`src/rtl/chan_pkg.sv`:
```
// Shared types and constants for the noisy-channel error injector.
package chan_pkg;

  typedef enum logic [1:0] {
    MODE_CLEAN    = 2'd0,
    MODE_RANDOM   = 2'd1,
    MODE_BURST    = 2'd2,
    MODE_PERIODIC = 2'd3
  } chan_mode_e;

  typedef enum logic {
    ST_IDLE  = 1'b0,
    ST_BURST = 1'b1
  } burst_state_e;

  // Right-shift Galois tap masks for maximal-length sequences.
  localparam logic [15:0] LFSR_TAPS_16 = 16'hB400;
  localparam logic [23:0] LFSR_TAPS_24 = 24'hE1_0000;
  localparam logic [31:0] LFSR_TAPS_32 = 32'h8020_0003;

  localparam logic [31:0] SAT_MAX = 32'hFFFF_FFFF;

  function automatic logic [31:0] lfsr_taps(input int unsigned w);
    case (w)
      16:      return 32'(LFSR_TAPS_16);
      24:      return 32'(LFSR_TAPS_24);
      default: return LFSR_TAPS_32;
    endcase
  endfunction

  function automatic logic [31:0] sat_add(input logic [31:0] a, input logic [31:0] b);
    return (a > (SAT_MAX - b)) ? SAT_MAX : (a + b);
  endfunction

endpackage

```
`src/rtl/chan_lfsr.sv`:
```
// Galois LFSR PRNG; advances one step on each cycle with adv=1.
module chan_lfsr
  import chan_pkg::*;
#(
  parameter int unsigned          LFSR_W = 16,
  parameter logic [LFSR_W-1:0]    SEED   = LFSR_W'(16'hACE1)
) (
  input  logic              clk,
  input  logic              rst,
  input  logic              adv,
  output logic [LFSR_W-1:0] q
);

  localparam logic [LFSR_W-1:0] TAPS = LFSR_W'(lfsr_taps(LFSR_W));

  always_ff @(posedge clk) begin
    if (rst) begin
      q <= SEED;
    end else if (adv) begin
      q <= {1'b0, q[LFSR_W-1:1]} ^ (q[0] ? TAPS : '0);
    end
  end

endmodule

```
`src/rtl/channel_err_inject.sv`:
```
// Configurable noisy-channel model: clean/random/burst/periodic bit flips on W-bit symbols.
// Statistics counters are built only when CHAN_STATS_EN is defined; otherwise tied to 0.
module channel_err_inject
  import chan_pkg::*;
#(
  parameter int unsigned       W      = 2,
  parameter int unsigned       LFSR_W = 16,
  parameter logic [LFSR_W-1:0] SEED   = LFSR_W'(16'hACE1),
  parameter int unsigned       BL_W   = 4,
  parameter int unsigned       PER_W  = 8,
  localparam int unsigned      SEL_W  = $clog2(W)
) (
  input  logic             clk,
  input  logic             rst,
  input  logic             valid_i,
  input  logic [W-1:0]     sym_i,
  input  logic [1:0]       mode_i,
  input  logic [7:0]       thresh_i,
  input  logic [BL_W-1:0]  burst_len_i,
  input  logic [PER_W-1:0] period_i,
  input  logic [SEL_W-1:0] bit_sel_i,
  input  logic             rand_bit_i,
  output logic             valid_o,
  output logic [W-1:0]     sym_o,
  output logic [W-1:0]     err_mask_o,
  output logic [31:0]      err_sym_cnt_o,
  output logic [31:0]      err_bit_cnt_o,
  output logic [31:0]      sym_cnt_o
);

  logic [LFSR_W-1:0] lfsr_q;
  logic              unused_lfsr;
  chan_mode_e        mode, mode_q;
  burst_state_e      state_q, state_d;
  logic [BL_W-1:0]   rem_q, rem_d;
  logic              start_c;
  logic [SEL_W-1:0]  burst_bit_q;
  logic              burst_rand_q;
  logic [PER_W-1:0]  per_cnt_q, per_eff, per_last;
  logic              per_hit;
  logic              trig;
  logic [SEL_W-1:0]  rnd_idx, sel_idx, cur_idx;
  logic [W-1:0]      mask_c;

  chan_lfsr #(.LFSR_W(LFSR_W), .SEED(SEED)) u_lfsr (
    .clk (clk),
    .rst (rst),
    .adv (valid_i),
    .q   (lfsr_q)
  );

  assign unused_lfsr = ^lfsr_q;
  assign mode    = chan_mode_e'(mode_i);
  assign trig    = (lfsr_q[7:0] < thresh_i);
  assign rnd_idx = SEL_W'(32'(lfsr_q[SEL_W-1:0]) % W);
  assign sel_idx = SEL_W'(32'(bit_sel_i) % W);
  assign cur_idx = rand_bit_i ? rnd_idx : sel_idx;

  // Period counter restarts whenever the previous valid symbol was in another mode.
  assign per_eff  = (mode_q == MODE_PERIODIC) ? per_cnt_q : '0;
  assign per_last = period_i - PER_W'(1);
  assign per_hit  = (period_i <= PER_W'(1)) || (per_eff == per_last);

  always_ff @(posedge clk) begin
    if (rst) begin
      state_q <= ST_IDLE;
      rem_q   <= '0;
    end else begin
      state_q <= state_d;
      rem_q   <= rem_d;
    end
  end

  always_comb begin
    state_d = state_q;
    rem_d   = rem_q;
    start_c = 1'b0;
    if (valid_i) begin
      if (mode != MODE_BURST) begin
        state_d = ST_IDLE;
        rem_d   = '0;
      end else begin
        case (state_q)
          ST_IDLE: begin
            if (trig && (burst_len_i != '0)) begin
              start_c = 1'b1;
              rem_d   = burst_len_i - BL_W'(1);
              state_d = (burst_len_i != BL_W'(1)) ? ST_BURST : ST_IDLE;
            end
          end
          ST_BURST: begin
            rem_d = rem_q - BL_W'(1);
            if (rem_q == BL_W'(1)) state_d = ST_IDLE;
          end
          default: state_d = ST_IDLE;
        endcase
      end
    end
  end

  always_comb begin
    mask_c = '0;
    case (mode)
      MODE_RANDOM:   if (trig) mask_c = W'(1) << cur_idx;
      MODE_PERIODIC: if (per_hit) mask_c = W'(1) << cur_idx;
      MODE_BURST: begin
        if (state_q == ST_BURST)
          mask_c = W'(1) << (burst_rand_q ? rnd_idx : burst_bit_q);
        else if (trig && (burst_len_i != '0))
          mask_c = W'(1) << cur_idx;
      end
      default: mask_c = '0;
    endcase
  end

  always_ff @(posedge clk) begin
    if (rst) begin
      valid_o      <= 1'b0;
      sym_o        <= '0;
      err_mask_o   <= '0;
      mode_q       <= MODE_CLEAN;
      per_cnt_q    <= '0;
      burst_bit_q  <= '0;
      burst_rand_q <= 1'b0;
    end else begin
      valid_o <= valid_i;
      if (valid_i) begin
        sym_o      <= sym_i ^ mask_c;
        err_mask_o <= mask_c;
        mode_q     <= mode;
        if (mode == MODE_PERIODIC) per_cnt_q <= per_hit ? '0 : (per_eff + PER_W'(1));
        if (start_c) begin
          burst_bit_q  <= sel_idx;
          burst_rand_q <= rand_bit_i;
        end
      end
    end
  end

`ifdef CHAN_STATS_EN
  logic [31:0] err_sym_q, err_bit_q, sym_q;

  always_ff @(posedge clk) begin
    if (rst) begin
      err_sym_q <= '0;
      err_bit_q <= '0;
      sym_q     <= '0;
    end else if (valid_i) begin
      sym_q     <= sat_add(sym_q, 32'd1);
      err_sym_q <= sat_add(err_sym_q, 32'(mask_c != '0));
      err_bit_q <= sat_add(err_bit_q, 32'($countones(mask_c)));
    end
  end

  assign err_sym_cnt_o = err_sym_q;
  assign err_bit_cnt_o = err_bit_q;
  assign sym_cnt_o     = sym_q;
`else
  assign err_sym_cnt_o = '0;
  assign err_bit_cnt_o = '0;
  assign sym_cnt_o     = '0;
`endif

endmodule

```
`config.mk`:
```
export PLATFORM = asap7
export DESIGN_NAME = channel_err_inject
export DESIGN_NICKNAME = d
export VERILOG_FILES = /design/src/rtl/chan_pkg.sv /design/src/rtl/chan_lfsr.sv /design/src/rtl/channel_err_inject.sv
export SDC_FILE = /design/constraint.sdc
export NUM_CORES = 1
export LEC_CHECK = 0
export BUFFER_PORTS_ARGS = -buffer_cell BUFx2_ASAP7_75t_R
export CAP_MARGIN = 10
export CORE_ASPECT_RATIO = 0.75
export CORE_MARGIN = 2
export CORE_UTILIZATION = 47
export CORNER = WC
export CTS_CLUSTER_DIAMETER = 15
export DETAILED_ROUTE_END_ITERATION = 12
export PLACE_DENSITY = 0.76
export RECOVER_POWER = 25
export SLEW_MARGIN = 20
export SYNTH_ARGS = -nofsm -noshare
export SYNTH_HDL_FRONTEND = slang
export SYNTH_SLANG_ARGS = --single-unit
```
`constraint.sdc`:
```
# times in ps, capacitances in fF
create_clock -name clk -period 500 [get_ports clk]
set_input_delay 25 -clock clk [delete_from_list [all_inputs] [get_ports clk]]
set_output_delay 25 -clock clk [all_outputs]
set_load 2 [all_outputs]
```
---- Yosys cells after proc, flatten, opt, wreduce, memory -nomap -nowiden ----
Index checks and enable logic that the tools add are counted.
Widths: inputs -> output; s select.
word-level totals
  bits in registers ....................... 38
  latch bits .............................. 0
  bits in writable memories ............... 0
  bits in read-only memories .............. 0
  output and inout port bits .............. 101
  logic and storage cells ................. 58
  memories ................................ 0
cells by class
  $add $sub $neg .......................... 4
  multipliers ............................. 0
  div/mod/pow operators ................... 0
  $lt $le $gt $ge ......................... 2
  equality and inequality tests ........... 9
  shift-type cells ........................ 2
  multiplexer cells ....................... 22
  bitwise gates (word level) .............. 3
  reductions and logical operators ........ 6
operators by type and width
  operator             count
  $mux 16              1
  $mux 8               2
  $xor 15x16->16       1
  $mux 1               10
  $add 8x1->8 const B  1
  $eq 8x8->1           1
  $le 8x1->1 const B   1
  $lt 8x8->1           1
  $mux 2               4
  $mux 4               2
  $pmux 4 s2           1
  $sub 4x1->4 const B  2
  $sub 8x1->8 const B  1
  $eq 2x2->1 const B   3
  $pmux 2 s3           1
  $reduce_and 2->1     3
  $eq 4x1->1 const B   1
  $ne 4x1->1 const B   1
  $reduce_bool 4->1    1
  $shl 1x1->2 const A  2
  $ne 3x3->1 const B   1
  $eq 2x1->1 const B   1
  $ne 2x2->1 const B   1
  $pmux 1 s2           1
  other kinds (4)      4

---- Longest topological paths before layout ----
Gate-level depths: netlist of run 1.
  depth after elaboration ................. 7
  gate-level depth with buffers ........... 9

---- Hierarchy ----
From an unflattened synthesis of run 1, not the netlist that was laid out.
second synthesis, totals
  cells, all modules ...................... 443
  area, all modules ....................... 47.239 sq um
by module, submodules not included
  module              times used  cells an instance  area an instance (sq um)
  channel_err_inject  1           355                36.319
  chan_lfsr           1           88                 10.920

---- Worst setup path after synthesis of run 1 ----
No wires, ideal clock.
  path type ............................... reg2reg
  from .................................... register mode_q[1]
  to ...................................... register per_cnt_q[0]
  arrival ................................. 479.4 ps
  path slack .............................. 11.4 ps
  cell stages (with the launch flop) ...... 9
  path buffers ............................ 1
  cells stage by stage .................... DFFHQNx1 > BUFx4f > OR3x1 > XOR2x2 > OR4x1 > OA22x2 > OA33x2 > OA211x2 > OA21x2
on the way
  word-level cells in the longest chain between the ends .. 5
ends and longest elaborated chain
  element                                              line                       source
  start, declared                                      channel_err_inject.sv:33   chan_mode_e mode, mode_q;
  start signal, assigned                               channel_err_inject.sv:130  mode_q <= mode;
  $eq 2x2->1 *                                         channel_err_inject.sv:60   assign per_eff = (mode_q == MODE_PERIODIC) ? per_cnt_q : '0;
  $mux 8 *                                             channel_err_inject.sv:60
  branches (longest 2 deep; another with $add 8x1->8)  --
  $mux 8 *                                             channel_err_inject.sv:131  if (mode == MODE_PERIODIC) per_cnt_q <= per_hit ? '0 : (per_eff + PER_W'(1));
  end signal, assigned                                 channel_err_inject.sv:131
  end, declared                                        channel_err_inject.sv:39   logic [PER_W-1:0] per_cnt_q, per_eff, per_last;
Every way passes the cells marked *.
A chain may end at the register's enable or synchronous reset.

---- Worst setup path in the final report of run 1 ----
  from .................................... register mode_q[1]
  to ...................................... register sym_o[0]
on the way
  word-level cells in the longest chain between the ends .. 7
ends and longest elaborated chain
  element               line                       source
  $eq 2x2->1            channel_err_inject.sv:60
  $mux 8                channel_err_inject.sv:60
  $eq 8x8->1            channel_err_inject.sv:62   assign per_hit = (period_i <= PER_W'(1)) || (per_eff == per_last);
  $logic_or 1x1->1      channel_err_inject.sv:62
  $mux 2                channel_err_inject.sv:105  MODE_PERIODIC: if (per_hit) mask_c = W'(1) << cur_idx;
  $pmux 2 s3            channel_err_inject.sv:103  case (mode)
  $xor 2x2->2           channel_err_inject.sv:128  sym_o <= sym_i ^ mask_c;
  end signal, assigned  channel_err_inject.sv:128
  end, declared         channel_err_inject.sv:24   output logic [W-1:0] sym_o,
No other way between the ends.

==> results of run 1 <==
logic make-up (layout without fill, tap and decap cells):
| kind of cell | Yosys count | count (layout) | synth area share (%) |
|---|---|---|---|
| buf+inv | 153 | 98 | 22.79 |
| simple gates | 128 | 128 | 25.91 |
| compound gates | 77 | 77 | 19.20 |
| flops | 38 | 38 | 23.96 |
| xor+xnor | 23 | 23 | 8.039 |
| other cells | 1 | 96 | 0.09458 |
worst max path at each step:
stage                                            to  slack, ps                    from
after floorplan           per_cnt_q[0]$_SDFFE_PP0P_         11  mode_q[1]$_SDFFE_PP0P_
after global placement    per_cnt_q[1]$_SDFFE_PP0P_          3  mode_q[0]$_SDFFE_PP0P_
after detailed placement  per_cnt_q[4]$_SDFFE_PP0P_         -6  mode_q[0]$_SDFFE_PP0P_
after CTS                 per_cnt_q[1]$_SDFFE_PP0P_        0.2  mode_q[1]$_SDFFE_PP0P_
after global routing      per_cnt_q[0]$_SDFFE_PP0P_        -19  mode_q[1]$_SDFFE_PP0P_
final                         sym_o[0]$_SDFFE_PP0P_         -2  mode_q[1]$_SDFFE_PP0P_
what timing repair did:
action,CTS,global route
hold endpoints to repair,3,2
gates cloned,0,0
hold buffers,2,2
pin swaps,2,23
setup endpoints to repair,7,7
setup buffers,3,10
gates resized for setup,2,2
layer usage:
| metal | vias to the layer above | global-route usage (%) | routed length [um] |
|---|---|---|---|
| M7 | - | 0 | 0 |
| M6 | 0 | 0 | 0 |
| M5 | 0 | 2.383 | 71 |
| M4 | 102 | 2.248 | 87 |
| M3 | 248 | 11.27 | 446 |
| M2 | 1658 | 12.61 | 357 |
| M1 | 1276 | - | - |
final cells by class:
class	count	share of cell area [%]
clock buffer	7	1.882
inverter	26	2.330
multi-input combinational	228	50.36
sequential	38	22.70
tap	62	3.704
tie	96	8.602
timing repair buffer	65	10.42
through the flow:
stage | hold WS, ps | setup TNS, ps | util [%]
3_3_place_gp | 77.87 | 0 | 48.65
5_1_grt | 2.137 | -101.0 | 51.18
3_5_place_dp | 78.66 | -25.76 | 48.65
2_1_floorplan | 33.77 | 0 | -
4_1_cts | 0.4557 | 0 | 50.10
6_report | 3.943 | -1.725 | 51.18
state kept, by name (all words and copies together) (netlist names):
| signal | flops |
|---|---|
| burst_bit_q | 1 |
| burst_rand_q | 1 |
| err_mask_o | 2 |
| mode_q | 2 |
| per_cnt_q | 8 |
| rem_q | 4 |
| state_q | 1 |
| sym_o | 2 |
| u_lfsr.q | 16 |
| valid_o | 1 |
critical path, stage by stage, from the launching register on:
cell and delay [ps]:
DFFHQNx1 118, NOR2x1 52, AND3x1 38, OR4x1 56, AO221x1 54, BUFx3 32
OA31x2 50, OA211x2 54, OR3x1 42
power breakdown:
part | internal [uW] | switching [uW]
logic | 20.1 | 26.6
registers | 74.5 | 2.96
clock network | 27.2 | 23.1
cells in the final DEF, fill, tap and decap left out, types with 4 or more instances in the layout:
master / n
TIELOx1: 96
BUFx2: 57
DFFHQNx1: 38
NAND2x1: 29
INVx1: 26
NOR2x1: 26
OA21x2: 24
AND3x1: 16
OA211x2: 15
AO21x1: 14
AND2x2: 13
OR3x1: 13
XNOR2x2: 11
AND4x1: 11
XOR2x2: 10
OAI21x1: 7
OR2x2: 5
OR4x1: 5
BUFx4: 5
BUFx6f: 4
BUFx3: 4
==> run metrics, run 1 <==
status=finished with violations; violated checks=setup timing; post-synth top area cell=DFFHQNx1; Core Area=95.37 sq um; Cell Area, Synth=around 46 sq um; Fin. Hold Viols=0; Worst R2R Setup Slack=-2 ps; clock root cell=BUFx4; most used flip-flop cell after synthesis=DFFHQNx1; Max Buffers Root-to-Sink=2; diode count=0; top cells by area, synth=DFFHQNx1, BUFx2, NAND2x1; gpl congestion=0.5640; largest net degree at the start of global routing=25; Reg area=between 10 and 15 sq um; vias per inst=approximately 6.3; CP arrival=579 ps; fin cells=approximately 520; period utilization=100.3%; NumNets Final=roughly 500; Hold Startpoint=rand_bit_i; first-iteration detailed-routing DRC count=90; power per standard cell area=3586 nW/um^2; WL/cell=approximately 1.8 um; Min-Delay Path Depth=2; sequential fraction of the synthesis area=23.96%; Vias=roughly 3,300; RSZ-0062 raised after global routing=true; Avg Cell Area, Syn=roughly 0.11 sq um; fmax=1.993 GHz; first-pass GRT wire length=around 1500 um; final slew viol count=0; Die ar.=194.6 sq um; H-tree depth=2; Max Cap Violations=0; Ys Warns=1; dpl ws=-5.937 ps; R2R Path End=sym_o[0]$_SDFFE_PP0P_; most frequent cell after synthesis=BUFx2; crit path capture type=flop; multi-input combinational cell area=around 25 sq um; top cell type's share of synthesized area=between 20% and 30%; PnR worst setup slack=-1.725 ps; dpl hpwl=approximately 800 um; Worst Reg-to-Reg Cells=8; GRT Residual Overflow=0; vias in the first global route=~3,000; clk sinks=38; maximum VDD drop=0.001581 V; Area Overhead vs Synth=5.548%; Yosys cell types=39; total track usage=a little under 6%; Design Power=about 180 uW; WL final=around 960 um; FP Rows=31; Leak Pwr=0.5448 uW; Final min period=approximately 500 ps; share of layout cells above drive strength 1=~34%; DIE WIDTH=around 15 um; slew margin rel.=between 10 and 15%; CTS Buf Count=5; list of most frequent post-synthesis cells=BUFx2, DFFHQNx1, NAND2x1; Clock transition at path regs=between 30 and 40 ps; CP Launch Type=flop; final instance area=roughly 50 sq um; worst slew pin tran=284.2 ps; Worst-Skew Late Latency=80 ps; critical path data required time=~580 ps; CP Max Fanout=8; Inst Count DP=498; Ports=130; Setup CP Type=reg2reg; cell count after synthesis=420; WHS Endpoint=burst_rand_q$_SDFFE_PP0P_; final setup fails=1; Routed Antenna Nets=0; Starting Density=48.49%; DIE HEIGHT=roughly 13 um; DRC violations left=0; worst r2r src=mode_q[1]$_SDFFE_PP0P_; register bit count reported by yosys=38; drt first pass iters=2; fillers=526; I/O Buffers=33; CTS tree=built; Clock Skew=5.499 ps; worst min path class=in2reg; asr flop ratio synth=0%; post-placement cell area=46.39 sq um
Note: power is estimated with default switching activity, not from simulation.
==> inputs of run 2 (changes only) <==
--- a/config.mk
+++ b/config.mk
@@ -11,9 +11,8 @@
 export CORE_MARGIN = 2
 export CORE_UTILIZATION = 47
 export CORNER = WC
-export CTS_CLUSTER_DIAMETER = 15
 export DETAILED_ROUTE_END_ITERATION = 12
-export PLACE_DENSITY = 0.76
+export PLACE_DENSITY = 0.86
 export RECOVER_POWER = 25
 export SLEW_MARGIN = 20
 export SYNTH_ARGS = -nofsm -noshare
==> run metrics, run 2 (synthesis results as in run 1) <==
drt first pass iters=4 (was 2); GRT Residual Overflow=0 (unchanged); Area Overhead vs Synth=4.192% (was 5.548%); dpl hpwl=796.1 um (was 804.4 um); largest net degree at the start of global routing=26 (was 25); critical path data required time=560 ps (was 578 ps); CP Max Fanout=8 (unchanged); WL/cell=1.871 um (was 1.845 um); total track usage=5.736% (was 5.850%); CTS tree=built (unchanged); I/O Buffers=33 (unchanged); DRC violations left=0 (unchanged); worst hold margin=3.809 ps (was 3.943 ps); Worst Reg-to-Reg Cells=9 (was 8); vias in the first global route=3,007 (was 2,994); WL final=958 um (was 963 um); leading cell types in the layout, fill and taps excluded=TIELOx1, BUFx2, DFFHQNx1, NAND2x1, NOR2x1 (was TIELOx1, BUFx2, DFFHQNx1, NAND2x1); vias per inst=6.334 (was 6.291); status=finished with violations (unchanged); slew margin rel.=34.04% (was 11.17%); CP Launch Type=flop (unchanged); Final min period=500.7 ps (was 501.7 ps); crit path capture type=flop (unchanged); max reg flops=16 (unchanged); Worst-Skew Late Latency=80 ps (about the same); H-tree depth=2 (unchanged); RSZ-0062 raised after global routing=true (unchanged); most common cell after layout, fill and taps aside=TIELOx1 (unchanged); Core Area=95.37 sq um (unchanged); Die ar.=194.6 sq um (unchanged); PnR worst setup slack=-0.6796 ps (was -1.725 ps); Setup CP Type=reg2reg (unchanged); Vias=3,243 (was 3,284); fmax=1.997 GHz (was 1.993 GHz); first-pass GRT wire length=1495 um (was 1519 um); CTS Buf Count=5 (unchanged); Inst Count DP=495 (was 498); Leak Pwr=0.5294 uW (was 0.5448 uW); period utilization=100.1% (was 100.3%); DIE HEIGHT=12.59 um (unchanged); multi-input combinational cell area=24.58 sq um (unchanged); worst slew pin tran=211.1 ps (was 284.2 ps); first-iteration detailed-routing DRC count=107 (was 90); CP arrival=561 ps (was 579 ps); violated checks=setup timing (unchanged); biggest registers after layout=u_lfsr.q (16), per_cnt_q (8), rem_q (4) (unchanged); Biggest register=u_lfsr.q (unchanged); NumNets Final=478 (was 489); fin cells=512 (was 522); fillers=487 (was 526); Reg area=11.08 sq um (unchanged); Max Buffers Root-to-Sink=2 (unchanged); Ports=130 (unchanged); diode count=0 (unchanged); Fin. Hold Viols=0 (unchanged); share of layout cells above drive strength 1=32.89% (was 34.13%); maximum VDD drop=0.001618 V (was 0.001581 V); clk sinks=38 (unchanged); Clock Skew=5.150 ps (was 5.499 ps); final slew viol count=0 (unchanged); clock root cell=BUFx4 (unchanged); Starting Density=48.49% (unchanged); Routed Antenna Nets=0 (unchanged); DIE WIDTH=15.45 um (unchanged); final setup fails=1 (unchanged); Max Cap Violations=0 (unchanged); FP Rows=31 (unchanged); Clock transition at path regs=36 ps (about the same); power per standard cell area=3869 nW/um^2 (was 3586 nW/um^2); worst min path class=in2reg (unchanged); gpl congestion=0.5949 (was 0.5640); Min-Delay Path Depth=2 (unchanged)
-- run 2: cell count changes in the layout (fill, tap and decap cells not counted), sizes merged --
| cell | previous run | this run |
|---|---|---|
| BUF | 72 | 62 |
-- run 2: timing repair --
item / CTS / global route
hold endpoints to repair: 3 / 1
setup buffers: 2 / 4
endpoints found under the setup margin: 7 / 9
hold buffers: 2 / 1
resized for setup: 3 / 2
pin swaps: 5 / 9
-- run 2: per-layer routing --
metal  up-vias  wire (um)  track usage (%)
M5           0         82            2.818
M2        1633        329            11.70
M4         109         88            2.129
M6           0          0                0
M3         245        458            11.33
M1        1256          -                -
M7           -          0                0
-- run 2: through the flow --
step	setup slack (ps)	utilization [%]	power [uW]	TNS, ps	cell area, sq um
2_1_floorplan	11.41	-	128.4	0	50.40
3_3_place_gp	6.042	48.34	123.8	0	46.10
3_5_place_dp	-2.366	48.34	124.4	-8.569	46.10
4_1_cts	2.261	50.02	185.4	0	47.71
5_1_grt	-9.743	50.53	191.8	-41.67	48.19
6_report	-0.6796	50.53	186.4	-0.6796	48.19
-- run 2: final cells by class --
type	count	share of cell area (%)
flip-flops and latches	38	23.00
clock buffers	8	2.632
tie cells	96	8.714
multi-input cells	228	51.01
well taps	62	3.752
inverters	26	2.390
repair buffers	54	8.502
-- run 2: report_power, final --
part           total, uW  switching, uW  internal, uW
sequential          78.0           3.43          74.5
clock               62.7           23.5          39.2
combinational       45.7           26.1          19.2
total                186           53.1           133
-- run 2: worst paths after layout --
| check | to | slack (ps) | startpoint |
|---|---|---|---|
| worst max-delay path | per_cnt_q[7]$_SDFFE_PP0P_ | -0.7 | mode_q[0]$_SDFFE_PP0P_ |
| worst min-delay path | mode_q[1]$_SDFFE_PP0P_ | 4 | mode_i[1] |
| worst max register to register | per_cnt_q[7]$_SDFFE_PP0P_ | -0.7 | mode_q[0]$_SDFFE_PP0P_ |
| worst min register to register | u_lfsr.q[15]$_SDFFE_PP1P_ | 98 | u_lfsr.q[15]$_SDFFE_PP1P_ |
-- run 2: worst max-delay path, stage by stage, from the launching register on --
cell,delay [ps]
DFFHQNx1,118
OR2x2,60
BUFx3,34
OA211x2,48
INVx1,14
AO221x1,46
OA33x2,54
BUFx6f,29
AND4x1,43
OA21x2,33
==> inputs of run 3 (changes only) <==
--- a/config.mk
+++ b/config.mk
@@ -7,7 +7,6 @@
 export LEC_CHECK = 0
 export BUFFER_PORTS_ARGS = -buffer_cell BUFx2_ASAP7_75t_R
 export CAP_MARGIN = 10
-export CORE_ASPECT_RATIO = 0.75
 export CORE_MARGIN = 2
 export CORE_UTILIZATION = 47
 export CORNER = WC
==> run metrics, run 3 (synthesis results as in run 1) <==
sequential power share=47.5% (was 41.9%); CTS Buf Count=5 (unchanged); CP Launch Type=flop (unchanged); clk sinks=38 (unchanged); clock root cell=BUFx2 (was BUFx4); Max Cap Violations=0 (unchanged); fillers=505 (was 487); Min-Delay Path Depth=3 (was 2); maximum VDD drop=0.001365 V (was 0.001618 V); leading cell types in the layout, fill and taps excluded=TIELOx1, BUFx2, DFFHQNx1, NAND2x1, NOR2x1 (unchanged); fmax=2.018 GHz (was 1.997 GHz); CP Max Fanout=8 (unchanged); most common cell after layout, fill and taps aside=TIELOx1 (unchanged); GRT Residual Overflow=0 (unchanged); Starting Density=48.41% (was 48.49%); Max Buffers Root-to-Sink=2 (unchanged); total track usage=5.611% (was 5.736%); DRT M2 WL=349 um (was 329 um); NumNets Final=477 (was 478); vias in the first global route=2,980 (was 3,007); power per standard cell area=3412 nW/um^2 (was 3869 nW/um^2); gpl congestion=0.5566 (was 0.5949); Biggest register=u_lfsr.q (unchanged); Area Overhead vs Synth=3.467% (was 4.192%); drt first pass iters=4 (unchanged); share of layout cells above drive strength 1=32.74% (was 32.89%); first-pass GRT wire length=1462 um (was 1495 um); worst slew pin tran=207.5 ps (was 211.1 ps); H-tree depth=2 (unchanged); DIE HEIGHT=13.92 um (was 12.59 um); RSZ-0062 raised after global routing=false (was true); worst hold margin=8.858 ps (was 3.809 ps); slew margin rel.=35.17% (was 34.04%); WL/cell=1.829 um (was 1.871 um); M3 routed WL=419 um (was 458 um); Clock power frac=24.3% (was 33.7%); Core Area=95.53 sq um (was 95.37 sq um); Final min period=495.6 ps (was 500.7 ps); Vias=3,187 (was 3,243); Design Power=163.3 uW (was 186.4 uW); Clock transition at path regs=55 ps (was 36 ps); setup TNS=0 ps (was -0.6796 ps); Gate power share=28.1% (was 24.5%); worst min path class=in2reg (unchanged); Leak Pwr=0.5123 uW (was 0.5294 uW); fin util=50.09% (was 50.53%); final slew viol count=0 (unchanged); max reg flops=16 (unchanged); Internal=110.0 uW (was 132.8 uW); WL final=953 um (was 958 um); DRC violations left=0 (unchanged); sw power=52.77 uW (was 53.07 uW); Clock Skew=7.018 ps (was 5.150 ps); vias per inst=6.117 (was 6.334); critical path data required time=582 ps (was 560 ps); Worst Reg-to-Reg Cells=8 (was 9); status=complete, no violations (was finished with violations); Worst-Skew Late Latency=80 ps (about the same); period utilization=99.12% (was 100.1%); Die ar.=193.7 sq um (was 194.6 sq um); crit path capture type=flop (unchanged); diode count=0 (unchanged); FP Rows=36 (was 31); final setup fails=0 (was 1); M4 wire length=114 um (was 88 um); I/O Buffers=33 (unchanged); largest net degree at the start of global routing=25 (was 26); Setup CP Type=reg2reg (unchanged); DIE WIDTH=13.92 um (was 15.45 um); Net Sw Frac=32.32% (was 28.47%); Routed Antenna Nets=0 (unchanged); biggest registers after layout=u_lfsr.q (16), per_cnt_q (8), rem_q (4) (unchanged); first-iteration detailed-routing DRC count=80 (was 107); Ports=130 (unchanged); Fin. Hold Viols=0 (unchanged); dpl hpwl=787.3 um (was 796.1 um); CP arrival=577 ps (was 561 ps); CTS tree=built (unchanged)
[run 3: cell count changes in the layout (fill, tap and decap cells not counted)]
cell | before | now
BUFx10 | 1 | 0
BUFx2 | 51 | 55
BUFx4f | 1 | 3
BUFx4 | 5 | 0
BUFx24 | 1 | 0
[run 3: worst max-delay path, cell delays in order, from the launching register on]
cell	delay [ps]
DFFHQNx1	120
OR3x1	64
XOR2x2	46
OR4x1	60
OA22x2	44
OA33x2	66
BUFx6f	34
OA21x2	26
OA21x2	35
[run 3: layer usage]
layer / up-vias / global-route usage [%] / part of all wire (%)
M7: - / 0 / 0
M1: 1254 / - / -
M5: 0 / 2.848 / 7.3
M3: 238 / 10.20 / 44
M4: 74 / 2.762 / 12
M2: 1621 / 11.80 / 37
M6: 0 / 0 / 0
[run 3: power groups by stage]
| stage | Combinational [uW] | Sequential [uW] | Clock [uW] |
|---|---|---|---|
| after floorplan | 48.7 | 79.7 | 0 |
| after global placement | 43.2 | 80.5 | 0 |
| after detailed placement | 43.7 | 80.6 | 0 |
| after CTS | 44.7 | 77.6 | 40.0 |
| after global routing | 48.6 | 77.9 | 42.7 |
| final | 45.9 | 77.6 | 39.7 |
[run 3: final timing paths]
path,from,endpoint,slack (ps)
max,mode_q[0]$_SDFFE_PP0P_,per_cnt_q[5]$_SDFFE_PP0P_,4
min,rst,u_lfsr.q[13]$_SDFFE_PP1P_,9
max reg2reg,mode_q[0]$_SDFFE_PP0P_,per_cnt_q[5]$_SDFFE_PP0P_,4
min reg2reg,u_lfsr.q[15]$_SDFFE_PP1P_,u_lfsr.q[15]$_SDFFE_PP1P_,98
[run 3: what timing repair did]
action	4_1_cts	5_1_grt
setup buffers	3	2
hold endpoints to repair	6	0
hold buffers	5	0
pin swaps	1	8
resized for setup	1	0
setup endpoints to repair	6	7
[run 3: area by class of cell]
class	instances	area, sq um	share of cell area, %
Timing Repair Buffer	53	4.024	8.409
Multi-Input combinational cell	228	24.58	51.37
Tap cell	72	2.100	4.388
Tie cell	96	4.199	8.775
Sequential cell	38	11.08	23.16
Clock buffer	8	0.7144	1.493
Inverter	26	1.152	2.407
[run 3: stage by stage]
stage | setup slack (ps) | area (sq um) | instances
finish | 4.377 | 47.85 | 521
global route | 0.7375 | 47.85 | 521
CTS | 1.381 | 47.63 | 519
detailed placement | 0.3244 | 46.28 | 503
global placement | 8.611 | 46.28 | 503
floorplan | 11.41 | 50.40 | 515
